This design was run with modified .lib files in place of the original ASAP7 PDK's. Gate delays, capacitances and power were changed (see the excerpt below), so these are not the results of the original ASAP7. The PDK's .lef, .gds and wire RC files are unchanged.

==> config.mk <==
export PLATFORM = asap7
export DESIGN_NAME = sram_arb_2x
export DESIGN_NICKNAME = d
export VERILOG_FILES = /design/src/rtl/sram_arb_pkg.sv /design/src/rtl/sram_arb_rr_pick.sv /design/src/rtl/sram_arb_2x.sv
export SDC_FILE = /design/constraint.sdc
export NUM_CORES = 1
export LEC_CHECK = 0
export BUFFER_PORTS_ARGS = -buffer_cell BUFx2_ASAP7_75t_R
export CORE_UTILIZATION = 50
export CORNER = TC
export CTS_BUF_LIST = BUFx4_ASAP7_75t_R BUFx8_ASAP7_75t_R BUFx16f_ASAP7_75t_R
export DETAILED_ROUTE_END_ITERATION = 7
export MAX_ROUTING_LAYER = M5
export PLACE_DENSITY = 0.84
export SYNTH_ARGS = -nofsm -noshare
export SYNTH_HDL_FRONTEND = slang
export SYNTH_SLANG_ARGS = --single-unit
export TC_NLDM_LIB_FILES = /design/modified/asap7sc7p5t_AO_RVT_TT_nldm_211120.lib /design/modified/asap7sc7p5t_INVBUF_RVT_TT_nldm_220122.lib /design/modified/asap7sc7p5t_OA_RVT_TT_nldm_211120.lib /design/modified/asap7sc7p5t_SIMPLE_RVT_TT_nldm_211120.lib /design/modified/asap7sc7p5t_SEQ_RVT_TT_nldm_220123.lib
export TNS_END_PERCENT = 5
==> constraint.sdc <==
# times in ps, capacitances in fF
create_clock -name clk -period 294 [get_ports clk]
set_clock_uncertainty 10 [all_clocks]
set_input_delay 14.7 -clock clk [delete_from_list [all_inputs] [get_ports clk]]
set_output_delay 14.7 -clock clk [all_outputs]
set_load 0.5 [all_outputs]
==> src/rtl/sram_arb_pkg.sv <==
// Shared types and default sizing for the two-port SRAM arbiter.
// Holds the arbiter state encoding plus default address, data and burst widths.
package sram_arb_pkg;

    localparam int SRAM_ARB_AW        = 10;
    localparam int SRAM_ARB_DW        = 32;
    localparam int SRAM_ARB_MAX_BURST = 4;

    typedef enum logic [1:0] {
        IDLE = 2'd0,
        GNT0 = 2'd1,
        GNT1 = 2'd2
    } arb_state_t;

endpackage

==> src/rtl/sram_arb_rr_pick.sv <==
// Round-robin tie-break: remembers the last granted port, and the other port wins a tie.
// Latency: pick is combinational; the pointer updates on the cycle after a grant is held.
// Backpressure: none; this block only advises the arbiter FSM.
module sram_arb_rr_pick
    import sram_arb_pkg::*;
(
    input  logic clk,
    input  logic rst,
    input  logic req0,
    input  logic req1,
    input  logic gnt_vld,
    input  logic gnt_id,
    output logic pick
);

    logic last;

    // Reset points at port 1 so port 0 wins the first tie.
    always_ff @(posedge clk or posedge rst) begin
        if (rst) begin
            last <= 1'b1;
        end else if (gnt_vld) begin
            last <= gnt_id;
        end
    end

    assign pick = (req0 && req1) ? ~last : req1;

endmodule

==> src/rtl/sram_arb_2x.sv <==
// Two-port arbiter onto one single-port SRAM; SRAM_ARB_RR_EN adds round-robin ties and MAX_BURST switching.
// Latency: beats issue combinationally in the grant cycle, and read data returns one cycle later.
// Backpressure: readyN is low while idle or while the other port holds the grant.
module sram_arb_2x
    import sram_arb_pkg::*;
#(
    parameter int AW        = SRAM_ARB_AW,
    parameter int DW        = SRAM_ARB_DW,
    parameter int MAX_BURST = SRAM_ARB_MAX_BURST
) (
    input  logic          clk,
    input  logic          rst,
    input  logic          req0,
    input  logic          req1,
    input  logic          wr0,
    input  logic          wr1,
    input  logic [AW-1:0] addr0,
    input  logic [AW-1:0] addr1,
    input  logic [DW-1:0] wdata0,
    input  logic [DW-1:0] wdata1,
    output logic          ready0,
    output logic          ready1,
    output logic          rvalid0,
    output logic          rvalid1,
    output logic [DW-1:0] rdata,
    output logic [AW-1:0] sram_addr,
    output logic [DW-1:0] sram_din,
    output logic          sram_we,
    input  logic [DW-1:0] sram_dout
);

    // A value outside 1..15 would wrap the 4-bit beat counter.
    if (MAX_BURST < 1 || MAX_BURST > 15) begin : g_bad_max_burst
        $error("sram_arb_2x: MAX_BURST must be within 1..15");
    end

    arb_state_t    state, state_nxt;
    logic          acc0, acc1, beat, pick, burst_end;
    logic [AW-1:0] addr_q;
    logic [DW-1:0] din_q;

    assign acc0   = (state == GNT0) && req0;
    assign acc1   = (state == GNT1) && req1;
    assign beat   = acc0 || acc1;
    assign ready0 = acc0;
    assign ready1 = acc1;
    assign rdata  = sram_dout;

`ifdef SRAM_ARB_RR_EN
    logic [3:0] cnt, cnt_inc;

    assign cnt_inc   = cnt + 4'd1;
    assign burst_end = beat && (cnt_inc == 4'(MAX_BURST));

    always_ff @(posedge clk or posedge rst) begin
        if (rst) begin
            cnt <= 4'd0;
        end else if ((state_nxt != state) || burst_end) begin
            cnt <= 4'd0;
        end else if (beat) begin
            cnt <= cnt_inc;
        end
    end

    sram_arb_rr_pick u_rr_pick (
        .clk     (clk),
        .rst     (rst),
        .req0    (req0),
        .req1    (req1),
        .gnt_vld (state != IDLE),
        .gnt_id  (state == GNT1),
        .pick    (pick)
    );
`else
    assign burst_end = 1'b0;
    assign pick      = ~req0;
`endif

    always_ff @(posedge clk or posedge rst) begin
        if (rst) begin
            state <= IDLE;
        end else begin
            state <= state_nxt;
        end
    end

    // A grant ends when its requester goes quiet, or when a burst ends and the other side is waiting.
    always_comb begin
        state_nxt = state;
        unique case (state)
            IDLE: if (req0 || req1) state_nxt = pick ? GNT1 : GNT0;
            GNT0: if (!req0 || (burst_end && req1)) state_nxt = req1 ? GNT1 : IDLE;
            GNT1: if (!req1 || (burst_end && req0)) state_nxt = req0 ? GNT0 : IDLE;
            default: state_nxt = IDLE;
        endcase
    end

    always_comb begin
        sram_addr = addr_q;
        sram_din  = din_q;
        sram_we   = 1'b1;
        if (acc0) begin
            sram_addr = addr0;
            sram_din  = wdata0;
            sram_we   = ~wr0;
        end else if (acc1) begin
            sram_addr = addr1;
            sram_din  = wdata1;
            sram_we   = ~wr1;
        end
    end

    always_ff @(posedge clk or posedge rst) begin
        if (rst) begin
            addr_q  <= '0;
            din_q   <= '0;
            rvalid0 <= 1'b0;
            rvalid1 <= 1'b0;
        end else begin
            if (beat) begin
                addr_q <= sram_addr;
                din_q  <= sram_din;
            end
            rvalid0 <= acc0 && !wr0;
            rvalid1 <= acc1 && !wr1;
        end
    end

endmodule

==> asap7_excerpts/config.mk <==
# Excerpt of asap7/config.mk
# A value set with ?= is a default, which the design's own settings replace.
export DONT_USE_CELLS          = *x1p*_ASAP7* *xp*_ASAP7*
export DONT_USE_CELLS          += SDF* ICG*
export PLACE_DENSITY ?= 0.60
export MIN_ROUTING_LAYER       ?= M2
export MIN_CLK_ROUTING_LAYER   ?= M4
export MAX_ROUTING_LAYER       ?= M7
==> asap7_excerpts/tech.lef <==
# Excerpt of asap7/lef/asap7_tech_1x_201209.lef
LAYER M2
  TYPE ROUTING ;
  DIRECTION HORIZONTAL ;
  WIDTH 0.018 ;
  PITCH 0.045 0.036 ;
END M2
LAYER M3
  TYPE ROUTING ;
  DIRECTION VERTICAL ;
  PITCH 0.036 ;
  WIDTH 0.018 ;
END M3
LAYER M4
  TYPE ROUTING ;
  DIRECTION HORIZONTAL ;
  PITCH 0.048 ;
  WIDTH 0.024 ;
END M4
LAYER M5
  TYPE ROUTING ;
  DIRECTION VERTICAL ;
  PITCH 0.048 ;
  WIDTH 0.024 ;
END M5
LAYER M6
  TYPE ROUTING ;
  DIRECTION HORIZONTAL ;
  PITCH 0.064 ;
  WIDTH 0.032 ;
END M6
LAYER M7
  TYPE ROUTING ;
  DIRECTION VERTICAL ;
  PITCH 0.064 ;
  WIDTH 0.032 ;
  TYPE ROUTING ;
  DIRECTION VERTICAL ;
END M7
# Excerpt of asap7/lef/asap7sc7p5t_28_R_1x_220121a.lef
SITE asap7sc7p5t
  CLASS CORE ;
  SIZE 0.054 BY 0.270 ;
END asap7sc7p5t
==> asap7_excerpts/setRC.tcl <==
# Excerpt of asap7/setRC.tcl
# kohm/um and fF/um, for estimates until the routed wires are extracted.
set_layer_rc -layer M2 -resistance 4.62311E-02 -capacitance 1.84542E-01
set_layer_rc -layer M3 -resistance 3.63251E-02 -capacitance 1.53955E-01
set_layer_rc -layer M4 -resistance 2.03083E-02 -capacitance 1.89434E-01
set_layer_rc -layer M5 -resistance 1.93005E-02 -capacitance 1.71593E-01
set_layer_rc -layer M6 -resistance 1.18619E-02 -capacitance 1.76146E-01
set_layer_rc -layer M7 -resistance 1.25311E-02 -capacitance 1.47030E-01
set_wire_rc -signal -resistance 3.23151E-02 -capacitance 1.73323E-01
set_wire_rc -clock -resistance 5.13971E-02 -capacitance 1.44549E-01
==> asap7_excerpts/modified/cells.lib <==
/* modified .lib (not the original values) */
/* An excerpt, not the whole library; the values are the modified ones that the flow read. Cells:
   for some kinds of gate, the type with the most instances after synthesis of run 1. It also covers
   part of the worst setup path after synthesis of run 1. Delay tables are given for some arcs of
   that path, cut to the rows and columns near its slews and loads. Where several tables fit an
   arc's edges, the slowest sets its delay; tables that set no delay on this path are left out. The
   other tables are samples, cut to their first index points. Units and nominal conditions, the same
   in each file, are given once. Other cells, attributes and tables are omitted. */
/* /design/modified/asap7sc7p5t_AO_RVT_TT_nldm_211120.lib (modified) */
library (asap7sc7p5t_AO_RVT_TT_nldm_211120) {
  delay_model : table_lookup;
  capacitive_load_unit (1,ff);
  leakage_power_unit : "1pW";
  time_unit : "1ps";
  voltage_unit : "1V";
  nom_voltage : 0.7;
  lu_table_template (delay_template_7x7_x1) {
    variable_1 : input_net_transition;
    variable_2 : total_output_net_capacitance;
  }
  cell (AO21x1_ASAP7_75t_R) {
    area : 0.08748;
    leakage_power () {
      value : 180.786;
    }
    pin (Y) {
      direction : output;
      function : "(A1 * A2) + (B)";
      max_capacitance : 46.08;
      timing () {
        related_pin : "B";
        timing_sense : positive_unate;
        timing_type : combinational;
        when : "(!A1 * A2)";
        cell_rise (delay_template_7x7_x1) {
          index_1 ("5, 10, 20");
          index_2 ("1.44, 2.88, 5.76");
          values ( \
            "22.2237, 29.9302, 45.0293", \
            "24.559, 32.284, 47.3971", \
            "28.4897, 36.2304, 51.3764" \
          );
        }
      }
    }
    pin (A1) {
      direction : input;
      capacitance : 0.739513;
    }
    pin (A2) {
      direction : input;
      capacitance : 0.758127;
    }
    pin (B) {
      direction : input;
      capacitance : 0.75908;
    }
  }
}
/* /design/modified/asap7sc7p5t_INVBUF_RVT_TT_nldm_220122.lib (modified) */
library (asap7sc7p5t_INVBUF_RVT_TT_nldm_211120) {
  lu_table_template (delay_template_7x7_x1) {
    variable_1 : input_net_transition;
    variable_2 : total_output_net_capacitance;
  }
  cell (BUFx2_ASAP7_75t_R) {
    area : 0.0729;
    leakage_power () {
      value : 196.453;
    }
    pin (Y) {
      direction : output;
      function : "A";
      max_capacitance : 92.16;
    }
    pin (A) {
      direction : input;
      capacitance : 0.550307;
    }
  }
  cell (BUFx6f_ASAP7_75t_R) {
    area : 0.1458;
    pin (Y) {
      direction : output;
      function : "A";
      max_capacitance : 184.32;
      timing () {
        related_pin : "A";
        timing_sense : positive_unate;
        timing_type : combinational;
        cell_fall (delay_template_7x7_x1) {
          index_1 ("10, 20, 40");
          index_2 ("5.76, 11.52");
          values ( \
            "19.1388, 22.7555", \
            "22.5397, 26.1568", \
            "28.4182, 32.161" \
          );
        }
      }
    }
    pin (A) {
      direction : input;
      capacitance : 1.23896;
    }
  }
  cell (INVx1_ASAP7_75t_R) {
    area : 0.04374;
    leakage_power () {
      value : 41.9502;
    }
    pin (Y) {
      direction : output;
      function : "!A";
      max_capacitance : 46.08;
      timing () {
        related_pin : "A";
        timing_sense : negative_unate;
        timing_type : combinational;
        cell_rise (delay_template_7x7_x1) {
          index_1 ("5, 10");
          index_2 ("0.72, 1.44");
          values ( \
            "8.63394, 12.3016", \
            "10.8742, 14.5199" \
          );
        }
      }
    }
    pin (A) {
      direction : input;
      capacitance : 0.588932;
    }
  }
}
/* /design/modified/asap7sc7p5t_OA_RVT_TT_nldm_211120.lib (modified) */
library (asap7sc7p5t_OA_RVT_TT_nldm_211120) {
  lu_table_template (delay_template_7x7_x1) {
    variable_1 : input_net_transition;
    variable_2 : total_output_net_capacitance;
  }
  cell (OA211x2_ASAP7_75t_R) {
    area : 0.11664;
    leakage_power () {
      value : 114.081;
    }
    pin (Y) {
      direction : output;
      function : "(A1 * B * C) + (A2 * B * C)";
      max_capacitance : 92.16;
      timing () {
        related_pin : "A1";
        timing_sense : positive_unate;
        timing_type : combinational;
        cell_rise (delay_template_7x7_x1) {
          index_1 ("5, 10, 20");
          index_2 ("1.44, 2.88");
          values ( \
            "19.2764, 22.3442", \
            "20.3089, 23.3804", \
            "22.5767, 25.6372" \
          );
        }
      }
    }
    pin (A1) {
      direction : input;
      capacitance : 0.468568;
    }
    pin (A2) {
      direction : input;
      capacitance : 0.496232;
    }
    pin (B) {
      direction : input;
      capacitance : 0.37806;
    }
    pin (C) {
      direction : input;
      capacitance : 0.388276;
    }
  }
}
/* /design/modified/asap7sc7p5t_SIMPLE_RVT_TT_nldm_211120.lib (modified) */
library (asap7sc7p5t_SIMPLE_RVT_TT_nldm_211120) {
  lu_table_template (delay_template_7x7_x1) {
    variable_1 : input_net_transition;
    variable_2 : total_output_net_capacitance;
  }
  power_lut_template (power_template_7x7_x1) {
    variable_1 : input_transition_time;
    variable_2 : total_output_net_capacitance;
  }
  cell (AND4x2_ASAP7_75t_R) {
    area : 0.11664;
    leakage_power () {
      value : 192.292;
    }
    pin (Y) {
      direction : output;
      function : "(A * B * C * D)";
      max_capacitance : 92.16;
      timing () {
        related_pin : "A";
        timing_sense : positive_unate;
        timing_type : combinational;
        cell_rise (delay_template_7x7_x1) {
          index_1 ("20, 40, 80");
          index_2 ("1.44, 2.88, 5.76");
          values ( \
            "34.8877, 39.4446, 46.802", \
            "40.5369, 45.0527, 52.391", \
            "49.1259, 53.7404, 61.2382" \
          );
        }
      }
      internal_power () {
        related_pin : "D";
        rise_power (power_template_7x7_x1) {
          index_1 ("5, 10");
          index_2 ("1.44, 2.88, 5.76");
          values ( \
            "0.319881, 0.32801, 0.339638", \
            "0.315775, 0.321613, 0.334613" \
          );
        }
      }
    }
    pin (A) {
      direction : input;
      capacitance : 0.772333;
    }
    pin (B) {
      direction : input;
      capacitance : 0.716502;
    }
    pin (C) {
      direction : input;
      capacitance : 0.713288;
    }
    pin (D) {
      direction : input;
      capacitance : 0.735561;
    }
  }
  cell (NAND2x1_ASAP7_75t_R) {
    area : 0.08748;
    leakage_power () {
      value : 84.849;
    }
    pin (Y) {
      direction : output;
      function : "(!A) + (!B)";
      max_capacitance : 46.08;
      timing () {
        related_pin : "A";
        timing_sense : negative_unate;
        timing_type : combinational;
        cell_rise (delay_template_7x7_x1) {
          index_1 ("5, 10, 20");
          index_2 ("0.72, 1.44");
          values ( \
            "7.67905, 9.87256", \
            "8.94845, 11.214", \
            "11.6555, 13.8783" \
          );
        }
      }
    }
    pin (A) {
      direction : input;
      capacitance : 0.970379;
    }
    pin (B) {
      direction : input;
      capacitance : 0.970524;
    }
  }
  cell (NOR2x1_ASAP7_75t_R) {
    area : 0.08748;
    leakage_power () {
      value : 69.7534;
    }
    pin (Y) {
      direction : output;
      function : "(!A * !B)";
      max_capacitance : 46.08;
      timing () {
        related_pin : "A";
        timing_sense : negative_unate;
        timing_type : combinational;
        cell_rise (delay_template_7x7_x1) {
          index_1 ("5, 10");
          index_2 ("0.72, 1.44");
          values ( \
            "13.1046, 17.066", \
            "15.2276, 19.2204" \
          );
        }
      }
    }
    pin (A) {
      direction : input;
      capacitance : 1.17159;
    }
    pin (B) {
      direction : input;
      capacitance : 1.1901;
    }
  }
  cell (OR3x1_ASAP7_75t_R) {
    area : 0.08748;
    leakage_power () {
      value : 86.9321;
    }
    pin (Y) {
      direction : output;
      function : "(A) + (B) + (C)";
      max_capacitance : 46.08;
      timing () {
        related_pin : "A";
        timing_sense : positive_unate;
        timing_type : combinational;
        cell_rise (delay_template_7x7_x1) {
          index_1 ("5, 10");
          index_2 ("0.72, 1.44");
          values ( \
            "14.103, 17.3469", \
            "15.8792, 19.117" \
          );
        }
      }
      internal_power () {
        related_pin : "C";
        rise_power (power_template_7x7_x1) {
          index_1 ("5, 10, 20");
          index_2 ("0.72, 1.44, 2.88");
          values ( \
            "0.115918, 0.120768, 0.124952", \
            "0.111644, 0.116404, 0.121348", \
            "0.107196, 0.110917, 0.114985" \
          );
        }
      }
    }
    pin (A) {
      direction : input;
      capacitance : 0.603339;
    }
    pin (B) {
      direction : input;
      capacitance : 0.564123;
    }
    pin (C) {
      direction : input;
      capacitance : 0.564415;
    }
  }
  cell (TIEHIx1_ASAP7_75t_R) {
    area : 0.04374;
    leakage_power () {
      value : 1.2188;
    }
    pin (H) {
      direction : output;
      function : "1";
    }
  }
}
/* /design/modified/asap7sc7p5t_SEQ_RVT_TT_nldm_220123.lib (modified) */
library (asap7sc7p5t_SEQ_RVT_TT_nldm_220123) {
  lu_table_template (delay_template_7x7) {
    variable_1 : input_net_transition;
    variable_2 : total_output_net_capacitance;
  }
  power_lut_template (passive_power_template_7x1) {
    variable_1 : input_transition_time;
  }
  cell (DFFASRHQNx1_ASAP7_75t_R) {
    area : 0.37908;
    leakage_power () {
      value : 259.7;
    }
    pin (QN) {
      direction : output;
      function : "IQN";
      max_capacitance : 46.08;
      timing () {
        related_pin : "CLK";
        timing_sense : non_unate;
        timing_type : rising_edge;
        cell_fall (delay_template_7x7) {
          index_1 ("5, 10");
          index_2 ("2.88, 5.76");
          values ( \
            "52.4286, 62.9033", \
            "53.7774, 64.2521" \
          );
        }
      }
    }
    pin (CLK) {
      direction : input;
      capacitance : 0.583253;
      internal_power () {
        when : "(!D * !RESETN * !SETN * !QN)";
        rise_power (passive_power_template_7x1) {
          index_1 ("5, 10");
          values ( \
            "0.427222, 0.422573" \
          );
        }
      }
    }
    pin (D) {
      direction : input;
      capacitance : 0.707716;
    }
    pin (RESETN) {
      direction : input;
      capacitance : 0.932135;
    }
    pin (SETN) {
      direction : input;
      capacitance : 1.36011;
    }
    ff (IQN,IQNN) {
      clear : "!SETN";
      clocked_on : "CLK";
      next_state : "!D";
      preset : "!RESETN";
    }
  }
}
# results with the modified .lib
-- Cells and area after synthesis of run 1, for the excerpt's cell types
- cells by type (cell ; number ; area of all instances (um^2)):
    OR3x1 ; 85 ; 7.436
    AND4x2 ; 84 ; 9.798
    BUFx2 ; 52 ; 3.791
    INVx1 ; 47 ; 2.056
    DFFASRHQNx1 ; 46 ; 17.438
    AO21x1 ; 42 ; 3.674
    NAND2x1 ; 42 ; 3.674
    BUFx6f ; 13 ; 1.895
    OA211x2 ; 1 ; 0.117
    NOR2x1 ; 1 ; 0.087
    TIEHIx1 ; 1 ; 0.044
    other types (12) ; 66 ; 6.721
    all cells ; 480 ; 56.731

-- Worst setup path after synthesis of run 1, arc by arc
OpenSTA, ideal clock, no wires.
- path kind: register to register
- clock arrival at the launching flip-flop: 0.0 ps
- arc by arc (cell ; pins ; transitions ; input slew (ps) ; load (fF) ; cell delay (ps) ; output arrival (ps)):
    DFFASRHQNx1 ; CLK to QN ; rise to fall ; 0.0 ; 4.21 ; 55.9 ; 55.9
    BUFx6f ; A to Y ; fall to fall ; 36.4 ; 7.57 ; 28.5 ; 84.5
    BUFx6f ; A to Y ; fall to fall ; 13.5 ; 9.53 ; 22.7 ; 107.2
    NAND2x1 ; A to Y ; fall to rise ; 14.9 ; 0.75 ; 10.4 ; 117.5
    AO21x1 ; B to Y ; rise to rise ; 11.0 ; 1.54 ; 25.5 ; 143.0
    AND4x2 ; A to Y ; rise to rise ; 24.4 ; 0.71 ; 33.8 ; 176.8
- arrival: 176.8 ps
- data required time: 267.0 ps
- slack: 90.1 ps

# results with the modified .lib
==> reports/metrics.yaml, run 1 <==
outcome: "finished with violations"
violations: "negative hold slack, negative setup slack"
nFillCells: 640
clock_latency_ps: 55
vias: 5287
cts_num_sinks: 46
rsz0062_at_grt: "yes"
internal_power_uw: 778
irDropWorstVdd_mv: 6.44
syn_inst: 480
swShare_pct: 24.9
antenna_left: 0
fin_crit_sh_pct: 108
ff_latch_area_um2: 17.4
mostFrequentLayoutCell: "BUFx2"
p_per_area_nw_per_um2: 14800
drv_slew: 0
r2r_cells: 4
layout_setup_ws_ps: -24.4
drt-total-wl_um: 1490
yosys.cell_types.count: 23
layout-drive-gt1-share_pct: 43.9
synth_comb_area_leader: "simple AND/OR/NAND/NOR gates"
die_area_um2: 160
drt_pre_antenna_iters: 3
antenna-diode-count: 0
multi_input_area_um2: 30.2
cp.arrival_ps: 294
power_leakage_nw: 69.2
m4_length_um: 185
holdWs_ps: -0.603
htreeDepth: 2
path_clk_slew_ps: 28
slew_headroom_pct: 57.2
wl_m2_um: 521
grt_busiest_layer: "M2"
fp.dieW_um: 12.7
seqPwrFrac_pct: 37.2
max_cap_viol_count: 0
netlist.top_cell.by_area: "DFFASRHQNx1"
p_switching_uw: 258
num_rows: 39
vias_per_cell: 7.44
most-common-layout-cells: "149 x BUFx2, 85 x OR3x1, 84 x AND4x2"
use_m3_pct: 21.7
p_clk_share_pct: 11.9
endpoint_kind: "primary output"
synth_adder_area_share_pct: 0
fin_crit_ps: 318
cts-root-buf: "BUFx4"
numCtsBuffers: 5
tightestPinTransition_ps: 137
synth_simple_gate_area_share_pct: 45.8
final_area_um2: 70.1
synth_xor_xnor_area_share_pct: 0
fmaxAchievable_ghz: 3.14
drt-initial-drc-count: 119
cp.required_ps: 269
dp_slack_ps: 34.1
r2r_slack_ps: 52
p_comb_share_pct: 50.9
die_h_um: 12.7
start_util_pct: 50.9
holdPathStages: 3
grt_pass1_vias: 4992
hold_path.class: "in -> reg"
place.gp.congestion: 0.588
setup_violations: 32
use_m2_pct: 24.5
avgSynthCellArea_um2: 0.118
synth-seq-cells: 46
synth.area.top_cells: "DFFASRHQNx1 31%, AND4x2 17%, OR3x1 13%"
syn_area_um2: 56.7
placed_area_um2: 64.9
synth_compound_area_share_pct: 7.07
ys_seq_area_share_pct: 30.7
syn2layout_area_growth_pct: 23.5
m3_length_um: 722
yosys_warnings: 1
grt_max_degree: 65
groute.layer.m4.usage_pct: 3.31
core_um2: 111
post-route-drc-count: 0
io_pins: 201
crit_fanout: 33
dp.final_hpwl_um: 911
finalHoldViolations: 2
cts.path.max_buffers: 2
cts_tree: "done"
grt_usage_pct: 14.0
wl_per_cell_um: 2.10
synth_top_cell_area_share_pct: 30.7
worstSetupPathType: "reg -> out"
grt_pass1_wl_um: 2310
overflow: 0
tns_ps: -464
nets: 755
startpoint_type: "flip-flop"
io_buffers: 136
synth_stat cells:
library cell	instances
OR3x1	85
AND4x2	84
BUFx2	52
INVx1	47
DFFASRHQNx1	46
AO21x1	42
NAND2x1	42
OR4x1	42
BUFx6f	13
BUFx3	11
AND2x2	2
AND3x1	2
INVx3	2
AND2x4	1
AOI21x1	1
BUFx12f	1
INVx6	1
NAND2x2	1
NOR2x1	1
OA211x2	1
OA21x2	1
OR2x2	1
TIEHIx1	1
path summary, 6_finish.rpt:
check,start,to
setup / recovery,state[1],sram_addr[5]
hold / removal,wdata1[16],din_q[16]
setup reg to reg,state[1],din_q[15]
hold reg to reg,din_q[5],din_q[5]
max in group asynchronous,rst,din_q[3]
min in group asynchronous,rst,din_q[16]
state kept, by name, indices dropped and copies added, names as in the netlist:
name     count
state        2
rvalid0      1
rvalid1      1
addr_q      10
din_q       32
worst max-delay path, cell delays in order (launching register included):
cell,delay (ps)
DFFASRHQNx1,69
BUFx24,38
NAND2x1,22
AO21x1,31
AND4x2,35
BUFx2,18
power by group through the flow:
| stage | logic (mW) | clock network (mW) | registers [mW] |
|---|---|---|---|
| finish | 0.528 | 0.124 | 0.385 |
| detailed placement | 0.479 | 0 | 0.395 |
| CTS | 0.520 | 0.125 | 0.385 |
| global route | 0.544 | 0.130 | 0.388 |
| floorplan | 0.392 | 0 | 0.392 |
| global placement | 0.475 | 0 | 0.393 |
kinds of logic after synthesis:
group,count (synthesis)
AOI/OAI and AO/OA,45
buffers and inverters,127
DFF,46
other,1
and+or+nand+nor,261
metal layers:
layer  part of all wire, %  up-vias
M1                       -     1956
M2                      35     2748
M3                      48      455
M4                      12      128
M5                     4.4        0
M6                       0        0
M7                       0        -
area by class of cell:
type / count / area share [%]
Sequential cell: 46 / 24.9
Timing Repair inverter: 1 / 0.146
Clock buffer: 5 / 0.728
Tap cell: 78 / 3.25
Inverter: 50 / 3.48
Clock inverter: 2 / 0.125
Tie cell: 46 / 2.87
Multi-Input combinational cell: 307 / 43.1
Timing Repair Buffer: 176 / 21.4
timing repair:
| item | CTS | global route |
|---|---|---|
| pin swaps | 7 | 5 |
| endpoints found under the setup margin | 43 | 43 |
| gates cloned | 5 | 1 |
| gates resized for setup | 18 | 4 |
| hold buffers | 8 | 6 |
| hold endpoints to repair | 52 | 7 |
| setup buffers | 13 | 2 |
metrics by stage:
stage	total power [mW]	utilization, %	instances
after floorplan	0.785	-	525
after global placement	0.868	58.2	669
after detailed placement	0.874	58.2	669
after CTS	1.03	62.0	702
after global routing	1.06	62.9	711
final	1.04	62.9	711
Note: power is estimated with default switching activity, not from simulation.
==> run 2, diff against run 1 <==
--- a/config.mk
+++ b/config.mk
@@ -6,12 +6,12 @@
 export NUM_CORES = 1
 export LEC_CHECK = 0
 export BUFFER_PORTS_ARGS = -buffer_cell BUFx2_ASAP7_75t_R
-export CORE_UTILIZATION = 50
+export CORE_UTILIZATION = 53
 export CORNER = TC
 export CTS_BUF_LIST = BUFx4_ASAP7_75t_R BUFx8_ASAP7_75t_R BUFx16f_ASAP7_75t_R
 export DETAILED_ROUTE_END_ITERATION = 7
 export MAX_ROUTING_LAYER = M5
-export PLACE_DENSITY = 0.84
+export PLACE_DENSITY = 0.88
 export SYNTH_ARGS = -nofsm -noshare
 export SYNTH_HDL_FRONTEND = slang
 export SYNTH_SLANG_ARGS = --single-unit
==> constraint.sdc (replaced) <==
# times in ps, capacitances in fF
create_clock -name clk -period 390 [get_ports clk]
set_clock_uncertainty 10 [all_clocks]
set_input_delay 19.5 -clock clk [delete_from_list [all_inputs] [get_ports clk]]
set_output_delay 19.5 -clock clk [all_outputs]
set_load 0.5 [all_outputs]
# results with the modified .lib
==> run 2 against run 1 <==
Net effect: the flow finishes with violations (negative setup slack); setup slack worse by 0.44 ps; utilization down 0.93 points; critical path depth unchanged; register-to-register slack about the same.
==> reports/metrics.yaml, run 2 (synthesized netlist as in run 1, its figures left out) <==
r2r_cells: 4
rsz0062_at_grt: "no"
m4_length_um: 146
largest-register: "din_q"
worstSetupPathType: "reg -> out"
place.gp.congestion: 0.569
reg_top3: "din_q: 32 flops, addr_q: 10 flops, state: 2 flops"
fmaxAchievable_ghz: 2.41
drt-total-wl_um: 1320
nets: 723
max_cap_viol_count: 0
wl_m2_um: 473
grt_pass1_wl_um: 2090
vias_per_cell: 7.33
m3_length_um: 632
cts-root-buf: "BUFx4"
cp.arrival_ps: 385
die_area_um2: 152
vias: 4973
start_util_pct: 53.6
largest_reg_flops: 32
io_buffers: 136
layout_setup_ws_ps: -24.8
ctsResizeCount: 0
drt-initial-drc-count: 119
power_leakage_nw: 58.8
antenna-diode-count: 0
cp_slowest_stage_delay_ps: 59
grt_max_degree: 130
slowest_stage: "DFFASRHQNx1"
most-common-layout-cells: "141 x BUFx2, 85 x OR3x1, 84 x AND4x2"
slew_headroom_pct: 0.573
crit_fanout: 129
drv_slew: 0
die_h_um: 12.3
violations: "negative setup slack"
path_cells: "BUFx10 -> NAND2x1 -> AO21x1 -> AND4x2 -> BUFx2"
irDropWorstVdd_mv: 3.36
worstReg2RegStart: "state[1]"
tightestPinTransition_ps: 318
antenna_left: 0
fin_crit_ps: 415
num_rows: 38
cp.required_ps: 361
startpoint_type: "flip-flop"
dp_slack_ps: 96.8
crit_start: "state[1]"
htreeDepth: 2
numCtsBuffers: 5
p_per_area_nw_per_um2: 11400
grt_pass1_vias: 4706
worstReg2RegEnd: "din_q[15]"
grt_usage_pct: 13.3
outcome: "finished with violations"
overflow: 0
fin_crit_sh_pct: 106
endpoint_kind: "primary output"
dp.final_hpwl_um: 890
clock_latency_ps: 56
fp.dieW_um: 12.3
layout-drive-gt1-share_pct: 41.2
wl_per_cell_um: 1.95
post-route-drc-count: 0
mostFrequentLayoutCell: "BUFx2"
io_pins: 201
setup_violations: 16
power_uw: 750
drt_pre_antenna_iters: 4
nFillCells: 600
cts_num_sinks: 46
path_clk_slew_ps: 28
crit_path_end: "sram_din[15]"
finalHoldViolations: 0
core_um2: 106
cts.path.max_buffers: 2
r2r_slack_ps: 53
syn2layout_area_growth_pct: 15.5
cts_setup_buffers: 0
cts_tree: "done"
hold_path.class: "in -> reg"
-- run 2: worst min-delay path by stage --
stage	from	end	depth (start not counted)	slack (ps)
final	req1	state[1]	3	2
after global routing	req1	state[1]	3	0.9
after CTS	req1	state[1]	3	2
after detailed placement	sram_dout[11]	rdata[11]	0	29
after global placement	sram_dout[11]	rdata[11]	0	29
after floorplan	wr1	rvalid1	2	22
-- run 2: timing repair --
action                                 in CTS  in global routing
endpoints found under the hold margin       4                  0
setup endpoints to repair                   0                  0
hold buffers                                5                  0
-- run 2: cell type report --
cell class                 instances  area [um^2]  area share, %
clock buffer                       5        0.510          0.779
tap                               76         2.22           3.38
multi-input combinational        306         30.0           45.8
inverter                          50         2.33           3.56
tie                               46         2.01           3.07
sequential                        46         17.4           26.6
clock inverter                     3        0.175          0.267
timing repair buffer             146         10.8           16.5
-- run 2: power breakdown --
group,switching [mW],total (mW),internal (mW)
combinational,0.116,0.361,0.245
clock,0.0513,0.0971,0.0458
sequential,0.0228,0.292,0.269
total,0.190,0.750,0.560
-- run 2: stage by stage --
step	cells	hold slack, ps	TNS (ps)	utilization [%]	area (um^2)
6_report	678	2.42	-211	61.9	65.5
5_1_grt	678	0.941	0	61.9	65.5
2_1_floorplan	525	22.0	0	-	58.7
3_5_place_dp	665	29.0	0	60.9	64.5
3_3_place_gp	665	29.0	0	60.9	64.5
4_1_cts	678	2.37	0	61.9	65.5
-- run 2: critical path, delay by kind of cell (launching register included) --
kind	cells	cell delay [ps]
simple gates	2	80
flops	1	59
buf+inv	2	58
compound gates	1	36
-- run 2: metal layers --
layer / part of all wire, % / track usage [%]
M2: 36 / 22.5
M3: 48 / 21.1
M4: 11 / 3.17
M5: 5.2 / 2.90
M6: 0 / -
M7: 0 / -
==> run 3, diff against run 2 <==
--- a/config.mk
+++ b/config.mk
@@ -5,13 +5,12 @@
 export SDC_FILE = /design/constraint.sdc
 export NUM_CORES = 1
 export LEC_CHECK = 0
-export BUFFER_PORTS_ARGS = -buffer_cell BUFx2_ASAP7_75t_R
-export CORE_UTILIZATION = 53
+export BUFFER_PORTS_ARGS = -buffer_cell BUFx3_ASAP7_75t_R
+export CORE_UTILIZATION = 30
 export CORNER = TC
 export CTS_BUF_LIST = BUFx4_ASAP7_75t_R BUFx8_ASAP7_75t_R BUFx16f_ASAP7_75t_R
 export DETAILED_ROUTE_END_ITERATION = 7
 export MAX_ROUTING_LAYER = M5
-export PLACE_DENSITY = 0.88
 export SYNTH_ARGS = -nofsm -noshare
 export SYNTH_HDL_FRONTEND = slang
 export SYNTH_SLANG_ARGS = --single-unit
# results with the modified .lib
==> run 3 against run 2 <==
Net effect: the run now ends clean; critical path depth is the same; global-route usage fell by 4.0 points; sequential share of layout area fell by 1.7 points; maximum frequency grew 15%; die area grew 63%; via count is 0.50% higher; sequential power barely moved; power up 5.2%; final cell count rose by 7.4%.
==> reports/metrics.yaml, run 3 (synthesized netlist as in run 1, its figures left out) <==
outcome: "finished, final reports clean"
drt-total-wl_um: 1480
cts.path.max_buffers: 2
dp_slack_ps: 92.5
crit_fanout: 44
max_cap_viol_count: 0
utilization_pct: 37.9
fin_crit_sh_pct: 92.6
tns_ps: 0
die_h_um: 15.8
slew_headroom_pct: 41.8
dp.final_hpwl_um: 931
fp.dieW_um: 15.8
path_clk_slew_ps: 29
grt_usage_pct: 9.31
tightestPinTransition_ps: 186
grt_pass1_wl_um: 2310
htreeDepth: 2
p_clk_share_pct: 12.6
setup_violations: 0
ctsResizeCount: 0
numCtsBuffers: 5
grt_max_degree: 130
nets: 749
crit_start: "state[0]"
worstReg2RegStart: "state[0]"
startpoint_type: "flip-flop"
largest_reg_flops: 32
internal_power_uw: 594
mostFrequentLayoutCell: "BUFx3"
post-route-drc-count: 0
fmaxAchievable_ghz: 2.77
overflow: 0
grt_pass1_vias: 4975
place.gp.congestion: 0.563
fin_crit_ps: 361
seqPwrFrac_pct: 36.8
finalHoldViolations: 0
cp.required_ps: 361
die_area_um2: 248
worstSetupPathType: "reg -> out"
start_util_pct: 30.6
power_uw: 789
hold_path.class: "in -> async"
layout_setup_ws_ps: 28.8
num_rows: 50
drt_pre_antenna_iters: 4
vias_per_cell: 6.87
p_switching_uw: 195
p_per_area_nw_per_um2: 11300
core_um2: 185
io_pins: 201
r2r_cells: 4
antenna_left: 0
clock_latency_ps: 57
cts-root-buf: "BUFx4"
swShare_pct: 24.7
placed_area_um2: 67.2
irDropWorstVdd_mv: 2.33
rsz0062_at_grt: "no"
cts_tree: "done"
cts_setup_buffers: 0
antenna-diode-count: 0
vias: 4998
nFillCells: 975
syn2layout_area_growth_pct: 23.6
cts_num_sinks: 46
largest-register: "din_q"
most-common-layout-cells: "140 x BUFx3, 85 x OR3x1, 84 x AND4x2"
layout-drive-gt1-share_pct: 43.6
p_comb_share_pct: 50.6
drt-initial-drc-count: 99
reg_top3: "din_q: 32 flops, addr_q: 10 flops, state: 2 flops"
final_area_um2: 70.1
power_leakage_nw: 68.5
wl_per_cell_um: 2.04
drv_slew: 0
endpoint_kind: "primary output"
io_buffers: 136
cp.arrival_ps: 332
[run 3: worst paths after layout]
path / slack (ps) / to
worst min register to register: 73 / addr_q[8]
worst min-delay path: 0.8 / din_q[26]
min in group clk: 2 / din_q[30]
max in group asynchronous: 324 / din_q[3]
worst max-delay path: 29 / sram_din[23]
worst max register to register: 110 / din_q[21]
[run 3: through the flow]
stage | std cells | hold WS (ps)
final | 728 | 0.805
after global routing | 728 | 0.122
after CTS | 719 | 0.0914
after detailed placement | 689 | 29.0
after global placement | 689 | 29.0
after floorplan | 525 | 22.0
[run 3: repair_timing]
action / 4_1_cts / 5_1_grt
endpoints found under the hold margin: 20 / 9
endpoints found under the setup margin: 0 / 0
hold buffers: 22 / 9
[run 3: critical path: stages (launching register included)]
cell,delay (ps)
DFFASRHQNx1,70
BUFx3,51
AND2x4,59
OR3x1,37
AND4x2,34
BUFx3,16
[run 3: final cells by class]
| cell class | count | area, um^2 | share of cell area [%] |
|---|---|---|---|
| Clock buffer | 5 | 0.510 | 0.728 |
| Clock inverter | 3 | 0.175 | 0.250 |
| Inverter | 50 | 2.33 | 3.33 |
| Multi-Input combinational cell | 306 | 30.0 | 42.8 |
| Sequential cell | 46 | 17.4 | 24.9 |
| Tap cell | 100 | 2.92 | 4.16 |
| Tie cell | 46 | 2.01 | 2.87 |
| Timing Repair Buffer | 172 | 14.7 | 21.0 |
[run 3: per-layer routing]
metal  GRT usage (%)  share of wire [%]  vias to the layer above  wire [um]
M1                 -                  -                     1944          -
M2              15.5                 40                     2630        599
M3              14.4                 46                      287        683
M4              2.43                8.1                      137        120
M5              2.64                5.3                        0         78
M6                 -                  0                        0          0
M7                 -                  0                        -          0
[run 3: power by group through the flow]
stage	clock [mW]	combinational, mW	sequential, mW
6_report	0.0995	0.399	0.290
5_1_grt	0.107	0.413	0.292
4_1_cts	0.102	0.399	0.290
3_5_place_dp	0	0.391	0.297
3_3_place_gp	0	0.390	0.296
2_1_floorplan	0	0.296	0.296
